File: config.mk
export PLATFORM = ihp-sg13g2
export DESIGN_NAME = charlieplex_pwm_display
export DESIGN_NICKNAME = d
export VERILOG_FILES = /design/src/rtl/charlieplex_pwm_display.sv
export SDC_FILE = /design/constraint.sdc
export NUM_CORES = 1
export LEC_CHECK = 0
export ABC_AREA = 1
export BUFFER_PORTS_ARGS = -buffer_cell sg13g2_buf_2
export CAP_MARGIN = 20
export CELL_PAD_IN_SITES_DETAIL_PLACEMENT = 1
export CELL_PAD_IN_SITES_GLOBAL_PLACEMENT = 2
export CORE_UTILIZATION = 39
export CTS_CLUSTER_SIZE = 7
export DETAILED_ROUTE_END_ITERATION = 8
export PLACE_DENSITY = 0.94
export SETUP_SLACK_MARGIN = 0.15
export SLEW_MARGIN = 10
export SYNTH_ARGS = -nofsm -noshare
export SYNTH_HDL_FRONTEND = slang
export SYNTH_SLANG_ARGS = --single-unit
File: constraint.sdc
create_clock -name clk -period 2 [get_ports clk]
set_input_delay 0.1 -clock clk [delete_from_list [all_inputs] [get_ports clk]]
set_output_delay 0.1 -clock clk [all_outputs]
set_load 0.03 [all_outputs]
File: src/rtl/charlieplex_pwm_display.sv
// rtl/charlieplex_pwm_display.sv - charlieplexed LED driver with per-pixel PWM, dead time and frame snapshot
// Optional CHARLIEPLEX_SKIP_DARK_EN: zero-brightness pixels collapse to a 1-cycle slot.
package charlieplex_pwm_display_pkg;
  function automatic int pins_for(input int pixels);
    int n;
    n = 2;
    while (n * (n - 1) < pixels) n++;
    return n;
  endfunction
endpackage

module charlieplex_pwm_display
  import charlieplex_pwm_display_pkg::*;
#(
  parameter int PIXELCOUNT     = 12,
  parameter int BRIGHTNESSBITS = 4,
  parameter int BLANKCYCLES    = 1,
  parameter int PRESCALE       = 1,
  localparam int PINCOUNT      = pins_for(PIXELCOUNT)
) (
  input  logic                               clk,
  input  logic                               rst,
  input  logic                               enable,
  input  logic [PIXELCOUNT*BRIGHTNESSBITS-1:0] pixel_data,
  output logic [PINCOUNT-1:0]                out_en,
  output logic [PINCOUNT-1:0]                out_value,
  output logic                               frame_start
);

  localparam int B    = BRIGHTNESSBITS;
  localparam int SLOT = BLANKCYCLES + ((1 << B) - 1) * PRESCALE;
  localparam int IW   = $clog2(PIXELCOUNT);
  localparam int SW   = $clog2(SLOT);
  localparam int PW   = $clog2(PRESCALE + 1);

  typedef enum logic [1:0] {S_LOAD, S_BLANK, S_ON} state_t;

  state_t                  r_state;
  logic [IW-1:0]           r_index;
  logic [SW-1:0]           r_slot_cnt;
  logic [PW-1:0]           r_pre_cnt;
  logic [B-1:0]            r_tick;
  logic [PIXELCOUNT*B-1:0] r_snap;

  logic [B-1:0]            w_bright;
  logic                    w_last;
  logic                    w_skip;
  logic [PINCOUNT-1:0]     w_pin_en;
  logic [PINCOUNT-1:0]     w_pin_val;
  int                      w_x;
  int                      w_r;
  int                      w_y;

  // Anode x and cathode y derive from the pixel index; y skips over x.
  always_comb begin
    w_bright  = B'(r_snap >> (int'(r_index) * B));
    w_x       = int'(r_index) / (PINCOUNT - 1);
    w_r       = int'(r_index) % (PINCOUNT - 1);
    w_y       = (w_r < w_x) ? w_r : w_r + 1;
    w_pin_val = PINCOUNT'(1) << w_x;
    w_pin_en  = w_pin_val | (PINCOUNT'(1) << w_y);
  end

  assign w_last = (r_index == IW'(PIXELCOUNT - 1));

`ifdef CHARLIEPLEX_SKIP_DARK_EN
  assign w_skip = (w_bright == '0);
`else
  assign w_skip = 1'b0;
`endif

  // Outputs are registered from the current state, so they trail the FSM by one cycle.
  always_ff @(posedge clk) begin
    if (rst) begin
      r_state     <= S_LOAD;
      r_index     <= '0;
      r_slot_cnt  <= '0;
      r_pre_cnt   <= '0;
      r_tick      <= '0;
      r_snap      <= '0;
      out_en      <= '0;
      out_value   <= '0;
      frame_start <= 1'b0;
    end else begin
      out_en      <= '0;
      out_value   <= '0;
      frame_start <= 1'b0;
      case (r_state)
        S_LOAD: begin
          r_snap      <= pixel_data;
          frame_start <= 1'b1;
          r_index     <= '0;
          r_slot_cnt  <= '0;
          r_state     <= S_BLANK;
        end
        S_BLANK: begin
          if (w_skip) begin
            r_slot_cnt <= '0;
            if (w_last) r_state <= S_LOAD;
            else        r_index <= r_index + IW'(1);
          end else begin
            r_slot_cnt <= r_slot_cnt + SW'(1);
            if (r_slot_cnt == SW'(BLANKCYCLES - 1)) begin
              r_state   <= S_ON;
              r_pre_cnt <= '0;
              r_tick    <= '0;
            end
          end
        end
        S_ON: begin
          if (enable && (r_tick < w_bright)) begin
            out_en    <= w_pin_en;
            out_value <= w_pin_val;
          end
          if (r_pre_cnt == PW'(PRESCALE - 1)) begin
            r_pre_cnt <= '0;
            r_tick    <= r_tick + B'(1);
          end else begin
            r_pre_cnt <= r_pre_cnt + PW'(1);
          end
          if (r_slot_cnt == SW'(SLOT - 1)) begin
            r_slot_cnt <= '0;
            if (w_last) begin
              r_state <= S_LOAD;
            end else begin
              r_index <= r_index + IW'(1);
              r_state <= S_BLANK;
            end
          end else begin
            r_slot_cnt <= r_slot_cnt + SW'(1);
          end
        end
        default: r_state <= S_LOAD;
      endcase
    end
  end

endmodule

==> impl_metrics.tcl, run 1 <==
set metrics [dict create \
    status "finished, violations left" \
    violations "fanout limit" \
    syn-cell-area_mm2 0.00677 \
    wire_per_inst_um 21.4 \
    grt_max_degree 17 \
    drv_slew 0 \
    final_cells 681 \
    final_common_cell "nand2_1" \
    tightest_slew_ns 0.295 \
    slew_headroom 0.882 \
    grt_overflow_total 0 \
    rows 34 \
    core_mm2 0.0169 \
    antenna_left 0 \
    metal3RoutedLength_um 5780 \
    start_util 0.401 \
    setup_violations 0 \
    area_growth_pct 32.0 \
    period_share 0.778 \
    dp.cells 606 \
    hold_end "out_en[2]" \
    layout_common_cells "nand2_1, inv_1, dfrbpq_1, tiehi, buf_2" \
    antenna_found_initial 0 \
    h-tree-depth 4 \
    r2r_end "out_en[1]" \
    ys_warn_count 1 \
    gp_routability_congestion 0.490 \
    total_power_mw 3.95 \
    clock_latency_ns 0.33 \
    die-area_mm2 0.0278 \
    first_pass_iters 4 \
    worstSetupPathType "reg -> reg" \
    drt_wl_total_um 14600 \
    cts.reportedPaths.clkPinSlew_ns 0.03 \
    vias_per_cell 4.98 \
    clk_path_buf_depth 2 \
    drc 0 \
    critPathMostFrequentCell "nand2_1" \
    fillers 1210 \
    maxCapViolCount 0 \
    ir_drop_mv 19.4 \
    power.density_mw_per_mm2 442 \
    worstPathArrival_ns 1.77 \
    wl_metal4_um 201 \
    portBuffers 59 \
    dp_hpwl_um 10500 \
    tns_ns 0 \
    ys_seq_area_frac 0.514 \
    leakagePower_nw 478 \
    grt_first_pass_wirelength_um 23500 \
    finalHoldViolations 0 \
    cts_tree "done" \
    max_clock_freq_ghz 0.642 \
    cts_resized 0 \
    worst_setup_path_end_kind "register" \
    tap_cells 0 \
    hold_depth 4 \
    r2r_cells 13 \
    rsz0062_at_grt "no" \
    drive_gt1_frac 0.150 \
    slowest_delay_ns 0.32 \
    wl_metal2_um 8590 \
    num-nets-final 725 \
    vias 3388 \
    crit_slowest_cell "dfrbpq_1" \
    n_antenna_cell 0 \
    grtUsageTotal 0.0740 \
    r2r-start "r_index[0]" \
    ys_ff_latch 71 \
    clock-root-buffer "buf_4" \
    period_needed_ns 1.56 \
    critPathLaunchType "register" \
    first_iter_violations 144 \
    io_pins 60 \
    hold_ws_ns 0.0681 \
    synth.avg_cell_area_um2 14.5 \
    cts.sinks 71 \
    die_w_um 167 \
    reg2reg_setup_slack_ns 0.44 \
    hp-class "in -> reg" \
    worstPathMaxFanout 8 \
    cts_made_buffers 17 \
    critPathRequiredTime_ns 2.21 \
    fin_skew_ns 0.00583 \
    yosys.cell_types.count 28 \
    crit_chain "buf_1 > buf_1 > nor2_2 > nor2_1 > nand2_1 > nand2_1 > nand2_1 > nand2_1 > nor3_1 > nor2_1 > nand2_1 > nor2_2 > nor3_1" \
    hp-start "enable" \
    die_h_um 167 \
    syn_inst 468 \
    drv_fanout 1 \
    grt_pass1_vias 3696 \
]
## synthesized netlist by cell type
master	instances	area, µm²
nand2_1	136	987
inv_1	72	392
dfrbpq_1	71	3480
o21ai_1	60	544
nor2_1	23	167
a21oi_1	20	181
nand3_1	17	154
nor3_1	11	99.8
nand2_2	10	109
buf_1	9	65.3
nor2_2	6	65.3
buf_8	4	94.3
nor2b_1	4	36.3
a21oi_2	3	43.5
a22oi_1	3	32.5
and3_1	3	38.1
buf_16	3	136
inv_2	2	14.5
nand2b_1	2	18.1
a21o_1	1	12.7
buf_2	1	9.07
buf_4	1	14.5
inv_8	1	18.1
nand3b_1	1	12.7
nor3_2	1	16.3
nor4_1	1	10.9
tiehi	1	7.26
xor2_1	1	14.5
## flip-flops by register name, indices dropped and copies added, names as in the netlist
name         flops
r_snap          48
out_en           4
out_value        4
r_index          4
r_slot_cnt       4
r_tick           4
r_state          2
frame_start      1
## power by group
group	switching, mW	internal, mW
registers	0.0641	2.15
logic	0.444	0.270
clock network	0.403	0.616
total	0.912	3.04
## worst max-delay path: cells and delay by family, from the launching register on
kind          cells  cell delay, ns
simple gates     11            0.74
buf+inv           2            0.36
flops             1            0.32
## repair_timing
action | 4_1_cts | 5_1_grt
endpoints found under the setup margin | 0 | 0
hold buffers | 49 | 0
hold endpoints to repair | 52 | 0
setup buffers | 0 | 0
## kinds of logic after synthesis
logic type                after synthesis  synth area share
xor gates and xnor gates                1           0.00214
and+or+nand+nor                       215             0.253
DFF                                    71             0.514
buffers and inverters                  93             0.110
other                                   1           0.00107
AOI/OAI and AO/OA                      87             0.120
## per-stage QoR
stage / utilization / worst slack, ns / area [µm²]
CTS: 0.529 / 0.411 / 8940
floorplan: - / 0.898 / 7280
finish: 0.529 / 0.443 / 8940
global route: 0.529 / 0.235 / 8940
detailed placement: 0.455 / 0.427 / 7700
global placement: 0.455 / 0.517 / 7700
## routing by layer
| metal | part of all wire | GRT usage | vias to the layer above |
|---|---|---|---|
| Metal2 | 0.59 | 0.200 | 1484 |
| Metal4 | 0.014 | 0 | 0 |
| Metal5 | 0 | 0 | - |
| Metal1 | - | - | 1866 |
| Metal3 | 0.40 | 0.107 | 38 |
## worst max path at each step
stage	to	cells after the start	slack [ns]	startpoint
final	out_en[1]	13	0.44	r_index[0]
after global routing	out_en[1]	12	0.23	r_index[0]
after CTS	out_value[3]	14	0.41	r_index[0]
after detailed placement	out_en[1]	13	0.43	r_index[0]
after global placement	out_value[0]	13	0.52	r_index[0]
after floorplan	out_en[0]	12	0.90	r_index[0]
## final cells by class
class	instances	area (µm²)	share of cell area
Multi-Input combinational cell	303	2540	0.285
Timing Repair Buffer	135	1540	0.172
Clock inverter	9	49.0	0.00548
Clock buffer	17	392	0.0438
Tie cell	71	515	0.0576
Inverter	75	425	0.0475
Sequential cell	71	3480	0.389
Power figures use the tool's default switching activity.
==> run 2, diff against run 1 <==
CORE_UTILIZATION = 33   (was 39)
PLACE_DENSITY = 0.86   (was 0.94)
clock period = 1.3 ns   (was 2 ns; I/O delays follow)
==> impl_metrics.tcl, run 2 (synthesis gave the netlist of run 1 again) <==
set metrics [dict create \
    antenna_found_initial 0 \
    dp_hpwl_um 11100 \
    critPathRequiredTime_ns 1.48 \
    regArea_mm2 0.00349 \
    antenna_left 0 \
    worstPathArrival_ns 1.41 \
    wire_per_inst_um 21.3 \
    portBuffers 59 \
    grt_max_degree 17 \
    fillers 1404 \
    cts.sinks 71 \
    drc 0 \
    vias_per_cell 4.87 \
    cts_made_buffers 17 \
    stdcell_area_mm2 0.00998 \
    vias 3454 \
    r2r_cells 13 \
    final_common_cell "nand2_1" \
    tns_ns 0 \
    period_needed_ns 1.23 \
    area_growth_pct 47.4 \
    multi_input_area_mm2 0.00270 \
    cts_tree "done" \
    status "finished, violations left" \
    drive_gt1_frac 0.226 \
    drt_wl_total_um 15100 \
    die-area_mm2 0.0318 \
    fin_skew_ns 0.00411 \
    worst_setup_path_end_kind "register" \
    clock-root-buffer "buf_8" \
    drv_fanout 1 \
    grt_pass1_vias 3792 \
    cts.reportedPaths.clkPinSlew_ns 0.03 \
    clk_path_buf_depth 2 \
    n_antenna_cell 0 \
    r2r-start "r_index[0]" \
    tap_cells 0 \
    gp_routability_congestion 0.475 \
    first_iter_violations 120 \
    die_h_um 178 \
    num-nets-final 753 \
    finalHoldViolations 0 \
    r2r_end "out_en[2]" \
    grtUsageTotal 0.0664 \
    h-tree-depth 4 \
    grt_overflow_total 0 \
    worstSetupPathType "reg -> reg" \
    endpoint "out_en[2]" \
    hp-class "in -> reg" \
    violations "fanout limit" \
    reg2reg_setup_slack_ns 0.07 \
    io_pins 60 \
    grt_first_pass_wirelength_um 23800 \
    clock_latency_ns 0.30 \
    rsz0062_at_grt "yes" \
    core_mm2 0.0199 \
    rows 37 \
    drv_slew 0 \
    maxCapViolCount 0 \
    power.density_mw_per_mm2 753 \
    die_w_um 178 \
    placed_area_mm2 0.00793 \
    start_util 0.340 \
    top_register "r_snap" \
    first_pass_iters 5 \
    period_share 0.948 \
    crit_path_start "r_index[0]" \
    leakagePower_nw 626 \
    slew_headroom 0.908 \
    critPathLaunchType "register" \
    ir_drop_mv 11.8 \
    layout_common_cells "nand2_1, inv_1, tiehi" \
    setup_violations 0 \
    largest_reg_flops 48 \
    worstPathMaxFanout 8 \
    hp-start "enable" \
    max_clock_freq_ghz 0.811 \
    tightest_slew_ns 0.231 \
]
==> run 2: cell count changes in the layout (fill, tap and decap cells not counted), moves of 10 or more <==
| cell | delta |
|---|---|
| buf_1 | +10 |
| buf_16 | +19 |
| nand2_1 | -13 |
| nand2_2 | +13 |
| nor3_1 | -10 |
| nor3_2 | +10 |
==> run 2: area by class of cell <==
| class | instances | area share |
|---|---|---|
| Tie cell | 71 | 0.0516 |
| Clock buffer | 17 | 0.0751 |
| Clock inverter | 9 | 0.00491 |
| Inverter | 75 | 0.0431 |
| Sequential cell | 71 | 0.349 |
| Timing Repair Buffer | 163 | 0.206 |
| Multi-Input combinational cell | 303 | 0.270 |
==> run 2: per-layer routing <==
layer | track usage | share of wire | wire, µm
Metal2 | 0.178 | 0.59 | 8930
Metal3 | 0.0952 | 0.39 | 5910
Metal4 | 0.000996 | 0.015 | 230
Metal5 | 0 | 0 | 0
==> run 2: worst min path at each step <==
stage,endpoint,slack (ns),cells after the start
floorplan,r_state[0],0.12,1
global route,out_value[1],0.12,5
global placement,r_snap[42],0.23,3
finish,out_value[1],0.12,5
detailed placement,r_snap[45],0.23,3
CTS,out_value[3],0.11,5
==> run 2: timing repair <==
item                                   CTS  global route
gates resized for setup                 34            20
endpoints found under the hold margin   51             0
setup buffers                           11             4
pin swaps                               10            10
hold buffers                            49             0
setup endpoints to repair               16            14
==> run 2: critical path: stages, from the launching register on <==
cell and delay [ns]:
dfrbpq_2 0.19, buf_8 0.09, buf_2 0.10, nor2_2 0.06, nor2_1 0.04, nand2_1 0.03, nand2_1 0.08, nand2_2 0.05
nand3_1 0.09, nand2_2 0.06, nand3_1 0.11, nor2_2 0.08, buf_8 0.10, nor3_2 0.04
==> run 2: power by group <==
group / switching [mW] / internal [mW]
Sequential: 0.0848 / 3.32
Clock: 0.793 / 1.86
Combinational: 0.791 / 0.669
==> run 2: stage by stage <==
step	hold slack (ns)	std cells	util	total power [mW]	worst slack [ns]
2_1_floorplan	0.118	538	-	4.24	0.198
3_3_place_gp	0.231	619	0.398	4.53	0.0700
3_5_place_dp	0.233	619	0.398	4.56	-0.0253
4_1_cts	0.111	705	0.493	7.50	0.0817
5_1_grt	0.122	709	0.501	7.84	-0.0120
6_report	0.116	709	0.501	7.52	0.0673
==> run 3, diff against run 2 <==
--- a/config.mk
+++ b/config.mk
@@ -6,10 +6,9 @@
 export NUM_CORES = 1
 export LEC_CHECK = 0
-export ABC_AREA = 1
 export BUFFER_PORTS_ARGS = -buffer_cell sg13g2_buf_2
 export CAP_MARGIN = 20
 export CELL_PAD_IN_SITES_DETAIL_PLACEMENT = 1
 export CELL_PAD_IN_SITES_GLOBAL_PLACEMENT = 2
-export CORE_UTILIZATION = 33
+export CORE_UTILIZATION = 35
 export CTS_CLUSTER_SIZE = 7
 export DETAILED_ROUTE_END_ITERATION = 8
==> constraint.sdc (replaced) <==
create_clock -name clk -period 1.3 [get_ports clk]
set_input_delay 0.065 -clock clk [delete_from_list [all_inputs] [get_ports clk]]
set_output_delay 0.065 -clock clk [all_outputs]
set_load 0.005 [all_outputs]
==> impl_metrics.tcl, run 3 <==
set metrics [dict create \
    period_share 1.12 \
    die_w_um 171 \
    p_seq_frac 0.513 \
    fin_skew_ns 0.00629 \
    crit_path_start "r_index[0]" \
    dp_hpwl_um 11000 \
    cts_made_buffers 17 \
    io_pins 60 \
    first_iter_violations 151 \
    clk_path_buf_depth 2 \
    top_register "r_snap" \
    wl_metal4_um 467 \
    area_growth_pct 43.7 \
    total_power_mw 7.49 \
    power_frac_comb 0.266 \
    drc 0 \
    grt_pass1_vias 3571 \
    grtUsagemetal2 0.200 \
    yosys.cell_types.count 33 \
    worstSetupPathType "reg -> reg" \
    portBuffers 59 \
    hp-class "in -> reg" \
    leakagePower_nw 532 \
    ir_drop_mv 5.67 \
    tightest_slew_ns 0.270 \
    synth_most_common_cell "dfrbpq_1" \
    cts_tree "done" \
    netlist.area_leader.share 0.541 \
    ys_warn_count 1 \
    drv_slew 0 \
    drive_gt1_frac 0.181 \
    worstPathArrival_ns 1.67 \
    path_delay_family "compound AO/OA/AOI/OAI gates" \
    first_pass_iters 4 \
    antenna_left 0 \
    worstPathMaxFanout 7 \
    fin_ws_ns -0.152 \
    netlist_top_cells_area "dfrbpq_1, a22oi_1, mux2_1" \
    vias 3305 \
    die_h_um 171 \
    crit_slowest_cell "mux4_1" \
    drv_fanout 1 \
    switching_power_mw 1.84 \
    tns_ns -1.09 \
    clock_latency_ns 0.34 \
    r2r_cells 8 \
    ys_seq_area_frac 0.541 \
    synth_ff_type "dfrbpq_1" \
    grt_overflow_total 0 \
    start_util 0.361 \
    violations "fanout limit, setup timing" \
    yosys-top-cells-count "dfrbpq_1, inv_1, a22oi_1, a21oi_1, mux2_1" \
    period_needed_ns 1.45 \
    rows 35 \
    largest_reg_flops 48 \
    grt_first_pass_wirelength_um 24200 \
    yosysTopAreaCell "dfrbpq_1" \
    metal3RoutedLength_um 6000 \
    critPathLaunchType "register" \
    slew_headroom 0.892 \
    finalHoldViolations 0 \
    worst_setup_path_end_kind "register" \
    path_buf_inv 2 \
    use_metal3 0.107 \
    num-nets-final 657 \
    ys_ff_latch 71 \
    core_mm2 0.0178 \
    layout_common_cells "tiehi, buf_2, dfrbpq_1" \
    tap_cells 0 \
    grtUsageTotal 0.0751 \
    p_clk_frac 0.221 \
    p_sw_frac 0.246 \
    grt_use_metal4 0.00392 \
    syn-cell-area_mm2 0.00643 \
    path_depth 8 \
    critPathMostFrequentCell "buf_8" \
    syn_inst 357 \
    h-tree-depth 4 \
    hold_ws_ns 0.275 \
    r2r-start "r_index[0]" \
    wl_metal2_um 8940 \
    power.density_mw_per_mm2 810 \
    antenna_found_initial 0 \
    grt_max_degree 17 \
    final_common_cell "tiehi" \
    clock-root-buffer "buf_4" \
    intPower_mw 5.64 \
    setup_violations 8 \
    die-area_mm2 0.0291 \
    maxCapViolCount 0 \
    n_antenna_cell 0 \
    drt_wl_total_um 15400 \
    crit_chain "buf_8 > mux4_1 > mux2_1 > a221oi_1 > nand3_1 > a21oi_2 > buf_8 > a21oi_1" \
    reg2reg_setup_slack_ns -0.15 \
    gp_routability_congestion 0.499 \
    cts.sinks 71 \
    status "finished, violations left" \
    critPathRequiredTime_ns 1.51 \
    cts.reportedPaths.clkPinSlew_ns 0.03 \
    slowest_delay_ns 0.23 \
    max_clock_freq_ghz 0.689 \
    grt.busiest_layer "Metal2" \
    wire_per_inst_um 24.9 \
    rsz0062_at_grt "yes" \
    r2r_end "out_value[1]" \
    endpoint "out_value[1]" \
    vias_per_cell 5.34 \
    synth.avg_cell_area_um2 18.0 \
]
## run 3: cell types whose count changed in the layout (fill, tap and decap cells not counted), moves of 9 or more
cell,before,now
a22oi_1,3,51
buf_1,34,58
buf_16,19,0
buf_8,12,24
inv_1,78,63
mux2_1,0,17
nand2_1,123,14
nand2_2,23,1
nand4_1,0,9
nor2_2,14,2
nor3_1,1,12
nor3_2,11,1
o21ai_1,60,6
## run 3: logic make-up after synthesis
group | count (synthesis) | share of synthesized area
and+or+nand+nor | 91 | 0.126
AOI/OAI and AO/OA | 86 | 0.142
buffers and inverters | 77 | 0.0914
DFF | 71 | 0.541
muxes | 22 | 0.0776
xor gates and xnor gates | 9 | 0.0203
other | 1 | 0.00113
## run 3: timing repair
action	in CTS	in global routing
setup endpoints to repair	13	34
gates cloned	0	0
setup buffers	3	4
pin swaps	10	8
hold buffers	50	0
resized for setup	13	16
endpoints found under the hold margin	52	0
## run 3: power by group through the flow
stage	clock network, mW	logic, mW	registers [mW]
after floorplan	0	1.23	3.74
after global placement	0	1.66	3.85
after detailed placement	0	1.73	3.86
after CTS	1.69	1.91	3.83
after global routing	1.80	2.18	3.88
final	1.65	1.99	3.84
## run 3: routing by layer
| metal | part of all wire | vias up |
|---|---|---|
| Metal2 | 0.58 | 1488 |
| Metal1 | - | 1751 |
| Metal4 | 0.030 | 0 |
| Metal3 | 0.39 | 66 |
| Metal5 | 0 | - |
## run 3: worst min-delay path by stage
stage	slack [ns]	start	to	depth (start not counted)
3_5_place_dp	0.25	pixel_data[16]	r_snap[16]	3
5_1_grt	0.25	pixel_data[33]	r_snap[33]	4
2_1_floorplan	0.18	pixel_data[0]	r_snap[0]	2
4_1_cts	0.26	pixel_data[36]	r_snap[36]	4
3_3_place_gp	0.24	pixel_data[4]	r_snap[4]	3
6_report	0.27	pixel_data[33]	r_snap[33]	4
## run 3: area by class of cell
| cell class | count | area, µm² |
|---|---|---|
| fill | 1230 | 8600 |
| sequential | 71 | 3490 |
| multi-input combinational | 208 | 2400 |
| timing repair buffer | 182 | 2060 |
| tie | 71 | 515 |
| clock buffer | 23 | 435 |
| inverter | 55 | 301 |
| clock inverter | 9 | 49.0 |
## run 3: metrics by stage
| stage | setup WS (ns) | cells | utilization | area (µm²) |
|---|---|---|---|---|
| 6_report | -0.152 | 619 | 0.518 | 9240 |
| 5_1_grt | -0.265 | 619 | 0.518 | 9240 |
| 4_1_cts | -0.177 | 615 | 0.512 | 9140 |
| 3_5_place_dp | -0.187 | 530 | 0.435 | 7750 |
| 3_3_place_gp | -0.117 | 530 | 0.435 | 7750 |
| 2_1_floorplan | -0.00846 | 427 | - | 6940 |
## run 3: tightest hold or removal path, delay by kind of cell
kind	cells	cell delay [ns]
buffers and inverters	3	0.44
AO/OA/AOI/OAI	1	0.05
